==> config.mk <==
export PLATFORM = asap7
export DESIGN_NAME = vga_axil_master_fsm_flat
export DESIGN_NICKNAME = d
export VERILOG_FILES = /design/src/rtl/vga_axil_master_fsm_if.sv /design/src/rtl/vga_axil_master_fsm.sv /design/src/flat_wrapper.sv
export SDC_FILE = /design/constraint.sdc
export NUM_CORES = 1
export LEC_CHECK = 0
export ABC_CLOCK_PERIOD_IN_PS = 655
export BUFFER_PORTS_ARGS = -buffer_cell BUFx2_ASAP7_75t_R
export CORE_AREA = 1 1 16.4 12
export CORNER = TC
export CTS_CLUSTER_DIAMETER = 8
export DETAILED_ROUTE_END_ITERATION = 12
export DIE_AREA = 0 0 17.4 13
export PLACE_DENSITY = 0.87
export REMOVE_ABC_BUFFERS = 1
export SLEW_MARGIN = 10
export SYNTH_ARGS = -nofsm -noshare
export SYNTH_HDL_FRONTEND = slang
export SYNTH_SLANG_ARGS = --single-unit
==> constraint.sdc <==
# times in ps, capacitances in fF
create_clock -name clk -period 655 [get_ports clk]
set_clock_uncertainty 20 [all_clocks]
set_input_delay 32.75 -clock clk [delete_from_list [all_inputs] [get_ports clk]]
set_output_delay 32.75 -clock clk [all_outputs]
set_load 1 [all_outputs]
==> src/rtl/vga_axil_master_fsm_if.sv <==
// ----------------------------------------------------------------------------
// vga_axil_master_fsm_if
//   AXI4-Lite bus bundle between the native-request master and a slave.
//
//   Parameters : ADDR_WIDTH - byte address width
//                DATA_WIDTH - data width (32 or 64)
//   Channels   : AW (awaddr/awvalid/awready), W (wdata/wstrb/wvalid/wready),
//                B (bresp/bvalid/bready), AR (araddr/arvalid/arready),
//                R (rdata/rresp/rvalid/rready)
//   Modports   : master - drives the address/data/ready-for-response side
//                slave  - drives the ready/response side
// ----------------------------------------------------------------------------
interface vga_axil_master_fsm_if #(
    parameter int ADDR_WIDTH = 32,
    parameter int DATA_WIDTH = 32
);
    logic [ADDR_WIDTH-1:0]   awaddr;
    logic                    awvalid;
    logic                    awready;

    logic [DATA_WIDTH-1:0]   wdata;
    logic [DATA_WIDTH/8-1:0] wstrb;
    logic                    wvalid;
    logic                    wready;

    logic [1:0]              bresp;
    logic                    bvalid;
    logic                    bready;

    logic [ADDR_WIDTH-1:0]   araddr;
    logic                    arvalid;
    logic                    arready;

    logic [DATA_WIDTH-1:0]   rdata;
    logic [1:0]              rresp;
    logic                    rvalid;
    logic                    rready;

    modport master (
        output awaddr, awvalid, input  awready,
        output wdata, wstrb, wvalid, input  wready,
        input  bresp, bvalid, output bready,
        output araddr, arvalid, input  arready,
        input  rdata, rresp, rvalid, output rready
    );

    modport slave (
        input  awaddr, awvalid, output awready,
        input  wdata, wstrb, wvalid, output wready,
        output bresp, bvalid, input  bready,
        input  araddr, arvalid, output arready,
        output rdata, rresp, rvalid, input  rready
    );
endinterface

==> src/rtl/vga_axil_master_fsm.sv <==
// ----------------------------------------------------------------------------
// vga_axil_master_fsm
//   Converts single-beat native write/read requests into AXI4-Lite
//   transactions. The write and read paths are independent FSMs that run
//   concurrently; all outputs are registered.
//
//   Parameters : ADDR_WIDTH - byte address width
//                DATA_WIDTH - data width, 32 or 64 (must match the interface)
//   Ports      : clk, rst          - single clock, synchronous active-high reset
//                wr_req_i/addr/data - write request, taken while wr_ready_o=1
//                wr_ready_o         - write FSM idle
//                wr_done_o          - one-cycle pulse at write completion
//                wr_resp_o          - BRESP of the completed write
//                rd_req_i/rd_addr_i - read request, taken while rd_ready_o=1
//                rd_ready_o         - read FSM idle
//                rd_done_o          - one-cycle pulse at read completion
//                rd_data_o/rd_resp_o- RDATA/RRESP, held until the next read
//                axi                - AXI4-Lite master modport
// ----------------------------------------------------------------------------
module vga_axil_master_fsm #(
    parameter int ADDR_WIDTH = 32,
    parameter int DATA_WIDTH = 32
) (
    input  logic                  clk,
    input  logic                  rst,

    input  logic                  wr_req_i,
    input  logic [ADDR_WIDTH-1:0] wr_addr_i,
    input  logic [DATA_WIDTH-1:0] wr_data_i,
    output logic                  wr_ready_o,
    output logic                  wr_done_o,
    output logic [1:0]            wr_resp_o,

    input  logic                  rd_req_i,
    input  logic [ADDR_WIDTH-1:0] rd_addr_i,
    output logic                  rd_ready_o,
    output logic                  rd_done_o,
    output logic [DATA_WIDTH-1:0] rd_data_o,
    output logic [1:0]            rd_resp_o,

    vga_axil_master_fsm_if.master axi
);

    localparam int unsigned BYTE_LANES = DATA_WIDTH / 8;
    // Clears the byte-offset bits so every access is bus-word aligned.
    localparam logic [ADDR_WIDTH-1:0] ALIGN_MASK = ~ADDR_WIDTH'(BYTE_LANES - 1);

    typedef enum logic [1:0] {
        W_IDLE,
        W_ADDR_DATA,
        W_RESP
    } w_state_e;

    typedef enum logic [1:0] {
        R_IDLE,
        R_ADDR,
        R_DATA
    } r_state_e;

    // ------------------------------------------------------------------
    // Write path registers
    // ------------------------------------------------------------------
    w_state_e              w_state_q;
    logic                  wr_ready_q;
    logic                  wr_done_q;
    logic [1:0]            wr_resp_q;
    logic [ADDR_WIDTH-1:0] awaddr_q;
    logic [DATA_WIDTH-1:0] wdata_q;
    logic                  awvalid_q;
    logic                  wvalid_q;
    logic                  bready_q;

    // A channel is still outstanding after this edge when its valid is up
    // and the slave has not accepted it. Either order of AW/W completion
    // (or both together) is covered by testing both of these.
    logic aw_pend_d;
    logic w_pend_d;

    assign aw_pend_d = awvalid_q & ~axi.awready;
    assign w_pend_d  = wvalid_q  & ~axi.wready;

    always_ff @(posedge clk) begin
        // NOTE: payload registers are reset along with control so that the
        // bus and result outputs read 0 straight after reset.
        if (rst) begin
            w_state_q  <= W_IDLE;
            wr_ready_q <= 1'b1;
            wr_done_q  <= 1'b0;
            wr_resp_q  <= 2'b00;
            awaddr_q   <= '0;
            wdata_q    <= '0;
            awvalid_q  <= 1'b0;
            wvalid_q   <= 1'b0;
            bready_q   <= 1'b0;
        end else begin
            // NOTE: non-blocking assignments keep every register update in
            // this block referring to pre-edge values, whatever the order.
            wr_done_q <= 1'b0;
            case (w_state_q)
                W_IDLE: begin
                    if (wr_req_i) begin
                        awaddr_q   <= wr_addr_i & ALIGN_MASK;
                        wdata_q    <= wr_data_i;
                        awvalid_q  <= 1'b1;
                        wvalid_q   <= 1'b1;
                        wr_ready_q <= 1'b0;
                        w_state_q  <= W_ADDR_DATA;
                    end
                end
                W_ADDR_DATA: begin
                    if (awvalid_q && axi.awready) awvalid_q <= 1'b0;
                    if (wvalid_q && axi.wready)   wvalid_q  <= 1'b0;
                    if (!aw_pend_d && !w_pend_d) begin
                        bready_q  <= 1'b1;
                        w_state_q <= W_RESP;
                    end
                end
                W_RESP: begin
                    if (axi.bvalid) begin
                        wr_resp_q  <= axi.bresp;
                        wr_done_q  <= 1'b1;
                        bready_q   <= 1'b0;
                        wr_ready_q <= 1'b1;
                        w_state_q  <= W_IDLE;
                    end
                end
                default: begin
                    awvalid_q  <= 1'b0;
                    wvalid_q   <= 1'b0;
                    bready_q   <= 1'b0;
                    wr_ready_q <= 1'b1;
                    w_state_q  <= W_IDLE;
                end
            endcase
        end
    end

    // ------------------------------------------------------------------
    // Read path registers
    // ------------------------------------------------------------------
    r_state_e              r_state_q;
    logic                  rd_ready_q;
    logic                  rd_done_q;
    logic [DATA_WIDTH-1:0] rd_data_q;
    logic [1:0]            rd_resp_q;
    logic [ADDR_WIDTH-1:0] araddr_q;
    logic                  arvalid_q;
    logic                  rready_q;

    always_ff @(posedge clk) begin
        if (rst) begin
            r_state_q  <= R_IDLE;
            rd_ready_q <= 1'b1;
            rd_done_q  <= 1'b0;
            rd_data_q  <= '0;
            rd_resp_q  <= 2'b00;
            araddr_q   <= '0;
            arvalid_q  <= 1'b0;
            rready_q   <= 1'b0;
        end else begin
            rd_done_q <= 1'b0;
            case (r_state_q)
                R_IDLE: begin
                    if (rd_req_i) begin
                        araddr_q   <= rd_addr_i & ALIGN_MASK;
                        arvalid_q  <= 1'b1;
                        rd_ready_q <= 1'b0;
                        r_state_q  <= R_ADDR;
                    end
                end
                R_ADDR: begin
                    if (axi.arready) begin
                        arvalid_q <= 1'b0;
                        rready_q  <= 1'b1;
                        r_state_q <= R_DATA;
                    end
                end
                R_DATA: begin
                    if (axi.rvalid) begin
                        rd_data_q  <= axi.rdata;
                        rd_resp_q  <= axi.rresp;
                        rd_done_q  <= 1'b1;
                        rready_q   <= 1'b0;
                        rd_ready_q <= 1'b1;
                        r_state_q  <= R_IDLE;
                    end
                end
                default: begin
                    arvalid_q  <= 1'b0;
                    rready_q   <= 1'b0;
                    rd_ready_q <= 1'b1;
                    r_state_q  <= R_IDLE;
                end
            endcase
        end
    end

    // ------------------------------------------------------------------
    // Outputs
    // ------------------------------------------------------------------
    assign wr_ready_o  = wr_ready_q;
    assign wr_done_o   = wr_done_q;
    assign wr_resp_o   = wr_resp_q;
    assign rd_ready_o  = rd_ready_q;
    assign rd_done_o   = rd_done_q;
    assign rd_data_o   = rd_data_q;
    assign rd_resp_o   = rd_resp_q;

    assign axi.awaddr  = awaddr_q;
    assign axi.awvalid = awvalid_q;
    assign axi.wdata   = wdata_q;
    assign axi.wstrb   = '1;
    assign axi.wvalid  = wvalid_q;
    assign axi.bready  = bready_q;
    assign axi.araddr  = araddr_q;
    assign axi.arvalid = arvalid_q;
    assign axi.rready  = rready_q;

endmodule

==> src/flat_wrapper.sv <==
// flat-port wrapper written by rule: the top's interface ports become plain ports
module vga_axil_master_fsm_flat 
#(
    parameter int ADDR_WIDTH = 32,
    parameter int DATA_WIDTH = 32
)
  (clk, rst, wr_req_i, wr_addr_i, wr_data_i, wr_ready_o, wr_done_o, wr_resp_o, rd_req_i, rd_addr_i, rd_ready_o, rd_done_o, rd_data_o, rd_resp_o, axi_awaddr, axi_awvalid, axi_awready, axi_wdata, axi_wstrb, axi_wvalid, axi_wready, axi_bresp, axi_bvalid, axi_bready, axi_araddr, axi_arvalid, axi_arready, axi_rdata, axi_rresp, axi_rvalid, axi_rready);
  vga_axil_master_fsm_if #(.ADDR_WIDTH(ADDR_WIDTH), .DATA_WIDTH(DATA_WIDTH)) axi_i ();
  input  logic clk;
  input  logic rst;
  input  logic wr_req_i;
  input  logic [ADDR_WIDTH-1:0] wr_addr_i;
  input  logic [DATA_WIDTH-1:0] wr_data_i;
  output logic wr_ready_o;
  output logic wr_done_o;
  output logic [1:0] wr_resp_o;
  input  logic rd_req_i;
  input  logic [ADDR_WIDTH-1:0] rd_addr_i;
  output logic rd_ready_o;
  output logic rd_done_o;
  output logic [DATA_WIDTH-1:0] rd_data_o;
  output logic [1:0] rd_resp_o;
  output wire logic [$bits(axi_i.awaddr)-1:0] axi_awaddr;
  output wire logic [$bits(axi_i.awvalid)-1:0] axi_awvalid;
  input wire logic [$bits(axi_i.awready)-1:0] axi_awready;
  output wire logic [$bits(axi_i.wdata)-1:0] axi_wdata;
  output wire logic [$bits(axi_i.wstrb)-1:0] axi_wstrb;
  output wire logic [$bits(axi_i.wvalid)-1:0] axi_wvalid;
  input wire logic [$bits(axi_i.wready)-1:0] axi_wready;
  input wire logic [$bits(axi_i.bresp)-1:0] axi_bresp;
  input wire logic [$bits(axi_i.bvalid)-1:0] axi_bvalid;
  output wire logic [$bits(axi_i.bready)-1:0] axi_bready;
  output wire logic [$bits(axi_i.araddr)-1:0] axi_araddr;
  output wire logic [$bits(axi_i.arvalid)-1:0] axi_arvalid;
  input wire logic [$bits(axi_i.arready)-1:0] axi_arready;
  input wire logic [$bits(axi_i.rdata)-1:0] axi_rdata;
  input wire logic [$bits(axi_i.rresp)-1:0] axi_rresp;
  input wire logic [$bits(axi_i.rvalid)-1:0] axi_rvalid;
  output wire logic [$bits(axi_i.rready)-1:0] axi_rready;
  assign axi_awaddr = axi_i.awaddr;
  assign axi_awvalid = axi_i.awvalid;
  assign axi_i.awready = axi_awready;
  assign axi_wdata = axi_i.wdata;
  assign axi_wstrb = axi_i.wstrb;
  assign axi_wvalid = axi_i.wvalid;
  assign axi_i.wready = axi_wready;
  assign axi_i.bresp = axi_bresp;
  assign axi_i.bvalid = axi_bvalid;
  assign axi_bready = axi_i.bready;
  assign axi_araddr = axi_i.araddr;
  assign axi_arvalid = axi_i.arvalid;
  assign axi_i.arready = axi_arready;
  assign axi_i.rdata = axi_rdata;
  assign axi_i.rresp = axi_rresp;
  assign axi_i.rvalid = axi_rvalid;
  assign axi_rready = axi_i.rready;
  vga_axil_master_fsm #(.ADDR_WIDTH(ADDR_WIDTH), .DATA_WIDTH(DATA_WIDTH)) u_core (.clk(clk), .rst(rst), .wr_req_i(wr_req_i), .wr_addr_i(wr_addr_i), .wr_data_i(wr_data_i), .wr_ready_o(wr_ready_o), .wr_done_o(wr_done_o), .wr_resp_o(wr_resp_o), .rd_req_i(rd_req_i), .rd_addr_i(rd_addr_i), .rd_ready_o(rd_ready_o), .rd_done_o(rd_done_o), .rd_data_o(rd_data_o), .rd_resp_o(rd_resp_o), .axi(axi_i));
endmodule
==> flow_summary_export.csv <==
group,metric,value,unit
run_status,outcome,"finished clean",
sta,final.min_clock_period,371.2,ps
power_and_ir_drop,netSwitchingPower,192.2,uW
detailed_routing,via_count,8691,
clock_network,numCtsBuffers,17,
synth,ys_types,29,
critical_path,endpoint_kind,"flip-flop",
clock_network,postCtsResizedCells,0,
critical_path,crit_path_max_incr_delay,85,ps
detailed_routing,drt-vias-per-instance,6.549,
power_and_ir_drop,power_report.internal_total,522.4,uW
critical_path,cp_num_buf_inv,3,
place,dpl.hpwl,1.473,mm
synth,sequential_share_of_the_synthesized_area,47.55,%
clock_network,clock_sinks,141,
power_and_ir_drop,sequentialPowerShare,41.1,%
critical_path,timing.critical_path.fanout_max,40,
critical_path,cp_slowest_cell,"NAND3x2_ASAP7_75t_R",
finish,n_antenna_cell,0,
synth,dominantRegCellSynth,"DFFHQNx1_ASAP7_75t_R",
critical_path,crit_path_start_kind,"flip-flop",
detailed_routing,remaining_routing_drc_violations,0,
power_and_ir_drop,finalPower,714.7,uW
critical_path,worst-r2r-setup-slack,284,ps
sta,maxClockFrequency,2.694,GHz
synth,avg_cell_area_syn,0.1273,um2
place,detailedPlace.worstSlack,295.7,ps
sta,grt_setup_unrepaired,"no",
grt,grt.total_usage,13.30,%
synth,synthArstFlopShare,0,%
power_and_ir_drop,p_leak,0.1250,uW
clock_network,cts_max_level,4,
floorplanning,dieArea,226.2,um2
sta,post-route-worst-setup-slack,283.8,ps
detailed_routing,dr.pass1.iters,4,
hold_path,hold_path_class,"in2reg",
synth,synth.cell_area,86.46,um2
place,io_buffer_count,273,
sta,finalHoldViolCount,0,
detailed_routing,detail-route-antenna-nets,0,
place,globalplace.congestion,0.5586,
critical_path,critical-path-top-delay-family,"buffers and inverters",
floorplanning,placeableCoreArea,165.6,um2
synth,post_synth_inst_count,679,
sta,timing.setup.tns,0,ps
finish,drive_above_1_share,65.52,%
clock_network,maximum_number_of_buffers_from_clock_root_to_sink,2,
critical_path,reg2reg_from,"u_core.r_state_q[0]",
floorplanning,die_width,17.40,um
sta,worst_slew_pin_slew,227.1,ps
floorplanning,fp.dieH,13,um
critical_path,critPathArrivalTime,428,ps
detailed_routing,dr.first_iter.drc_count,180,
grt,number_of_global_route_vias_before_repair,7983,
power_and_ir_drop,power.ir.vdd_worst,2291,uV
hold_path,whs_endpoint,"u_core.rd_data_o[21]",
critical_path,critical_path.cell_chain,"BUFx3, NAND3x2, BUFx3, NAND2x1, OA211x2, BUFx2",
synth,yosysWarningCount,1,
power_and_ir_drop,p_per_area,5361,nW/um2
grt,remaining_global_route_overflow,0,
clock_network,path_clk_slew,17,ps
hold_path,min_path_cells,5,
clock_network,clock_tree_from_tritoncts,"done",
clock_network,clock_tree.root_cell,"BUFx4_ASAP7_75t_R",
hold_path,start_point_of_the_worst_hold_path,"axi_rdata[21]",
floorplanning,pin_count,286,
grt,largest_net_degree_at_the_start_of_global_routing,80,
critical_path,path_common_cell,"BUFx3_ASAP7_75t_R",
finish,nNetsFinal,1375,
power_and_ir_drop,p_comb_share,21.2,%
power_and_ir_drop,clock_power_share,37.7,%
critical_path,criticalPathCategory,"reg2reg",
power_and_ir_drop,swShare,26.89,%
detailed_routing,finalWirelength,2.780,mm
clock_network,insertion_delay,82,ps
finish,syn_to_final_growth,54.18,%
sta,final_count_of_negative_setup_slack_endpoints,0,
sta,max-slew-margin-rel,29.04,%
synth,ys_ff_latch,141,
sta,slew_viol_final,0,
sta,finalCritPeriodShare,56.67,%
critical_path,reg2regPathDepth,6,
grt,first_pass_grt_wire_length,3.844,mm
floorplanning,floorplan.rows,40,
clock_network,postCtsSetupRepairBufs,0,
critical_path,critPathRequiredTime,712,ps
run,timing.max_cap.violations,0,
floorplanning,starting_density_of_the_core,52.20,%
detailed_routing,detail_route.wl_per_cell,2.095,um
critical_path,reg2reg_to,"u_core.axi.araddr[31]",
layer usage:
layer | share of wire [%] | wire (um) | track usage (%) | vias to the layer above
M1 | - | - | - | 3309
M2 | 29 | 820 | 24.82 | 4378
M3 | 49 | 1358 | 26.85 | 820
M4 | 16 | 439 | 8.491 | 182
M5 | 5.8 | 161 | 5.317 | 2
M6 | 0 | 0 | 0 | 0
M7 | 0 | 0 | 0 | -
cell usage after synthesis, types with 2 or more instances:
| cell | instances | area (um2) |
|---|---|---|
| AND2x2_ASAP7_75t_R | 2 | 0.1750 |
| DFFHQNx1_ASAP7_75t_R | 141 | 41.12 |
| BUFx3_ASAP7_75t_R | 20 | 1.750 |
| OA22x2_ASAP7_75t_R | 2 | 0.2916 |
| BUFx2_ASAP7_75t_R | 36 | 2.624 |
| OA21x2_ASAP7_75t_R | 3 | 0.3062 |
| INVx2_ASAP7_75t_R | 2 | 0.1166 |
| OR4x1_ASAP7_75t_R | 2 | 0.2041 |
| NAND3x2_ASAP7_75t_R | 2 | 0.5832 |
| AND3x1_ASAP7_75t_R | 5 | 0.4374 |
| AO21x2_ASAP7_75t_R | 29 | 2.960 |
| NAND2x1_ASAP7_75t_R | 34 | 2.974 |
| AO21x1_ASAP7_75t_R | 13 | 1.137 |
| NOR2x1_ASAP7_75t_R | 41 | 3.587 |
| BUFx6f_ASAP7_75t_R | 3 | 0.4374 |
| AND5x1_ASAP7_75t_R | 36 | 4.199 |
| OR2x2_ASAP7_75t_R | 62 | 5.424 |
| OAI21x1_ASAP7_75t_R | 3 | 0.3499 |
| OA211x2_ASAP7_75t_R | 92 | 10.73 |
| INVx1_ASAP7_75t_R | 142 | 6.211 |
power groups by stage:
stage,sequential [uW],combinational [uW],clock (uW)
final,294,152,269
after global routing,294,157,280
after CTS,294,136,269
after detailed placement,301,113,0
after global placement,301,112,0
after floorplan,302,65.1,0
tightest hold or removal path, stage by stage:
cell and delay (ps):
BUFx2_ASAP7_75t_R 15, BUFx2_ASAP7_75t_R 17, BUFx2_ASAP7_75t_R 17, AND5x1_ASAP7_75t_R 20
AO21x2_ASAP7_75t_R 20
state kept, by name (all words and copies together) (netlist names), 2 cells and up:
register / flops
u_core.w_state_q: 2
u_core.axi.wdata: 32
u_core.axi.araddr: 30
u_core.r_state_q: 2
u_core.axi.awaddr: 30
u_core.rd_resp_o: 2
u_core.rd_data_o: 32
u_core.wr_resp_o: 2
cell families after synthesis:
family	after synthesis	synth area share, %
buf+inv	204	12.97
compound gates	145	18.70
other cells	2	0.1012
simple gates	187	20.67
flops	141	47.55
repair_timing:
action,CTS,global route
endpoints found under the hold margin,139,54
endpoints found under the setup margin,0,0
hold buffers,205,106
layout make-up:
cell class | count | area, um2
Clock buffer | 20 | 4.447
Clock inverter | 12 | 1.589
Fill cell | 607 | 32.32
Inverter | 145 | 6.415
Multi-Input combinational cell | 332 | 34.04
Sequential cell | 141 | 41.12
Tap cell | 80 | 2.333
Tie cell | 8 | 0.3499
Timing Repair Buffer | 589 | 43.01
metrics by stage:
step	hold WS, ps	cell area (um2)	std cells	util [%]
6_report	5.107	133.3	1327	80.48
3_5_place_dp	46.69	104.6	984	63.15
2_1_floorplan	10.16	81.91	626	-
5_1_grt	0.6298	133.3	1327	80.48
3_3_place_gp	45.80	104.6	984	63.15
4_1_cts	-20.38	125.6	1221	75.82
worst max path at each step:
stage | start | to | slack, ps | cells past startpoint
after floorplan | u_core.r_state_q[0] | u_core.axi.araddr[10] | 277 | 2
after global placement | u_core.w_state_q[1] | u_core.axi.wvalid | 294 | 4
after detailed placement | u_core.w_state_q[1] | u_core.axi.awvalid | 296 | 4
after CTS | u_core.r_state_q[0] | u_core.axi.araddr[4] | 293 | 6
after global routing | u_core.r_state_q[0] | u_core.axi.araddr[31] | 277 | 6
final | u_core.r_state_q[0] | u_core.axi.araddr[31] | 284 | 6
placed cells by master (no fill, tap or decap), types with 13 or more instances in the layout:
cell / n
AO21x1_ASAP7_75t_R: 13
DFFHQNx1_ASAP7_75t_R: 141
BUFx10_ASAP7_75t_R: 17
AND5x1_ASAP7_75t_R: 36
OR2x2_ASAP7_75t_R: 62
BUFx2_ASAP7_75t_R: 584
AO21x2_ASAP7_75t_R: 29
INVx1_ASAP7_75t_R: 142
OA211x2_ASAP7_75t_R: 92
NAND2x1_ASAP7_75t_R: 34
NOR2x1_ASAP7_75t_R: 41
No activity file was read; power rests on OpenSTA's default activity.
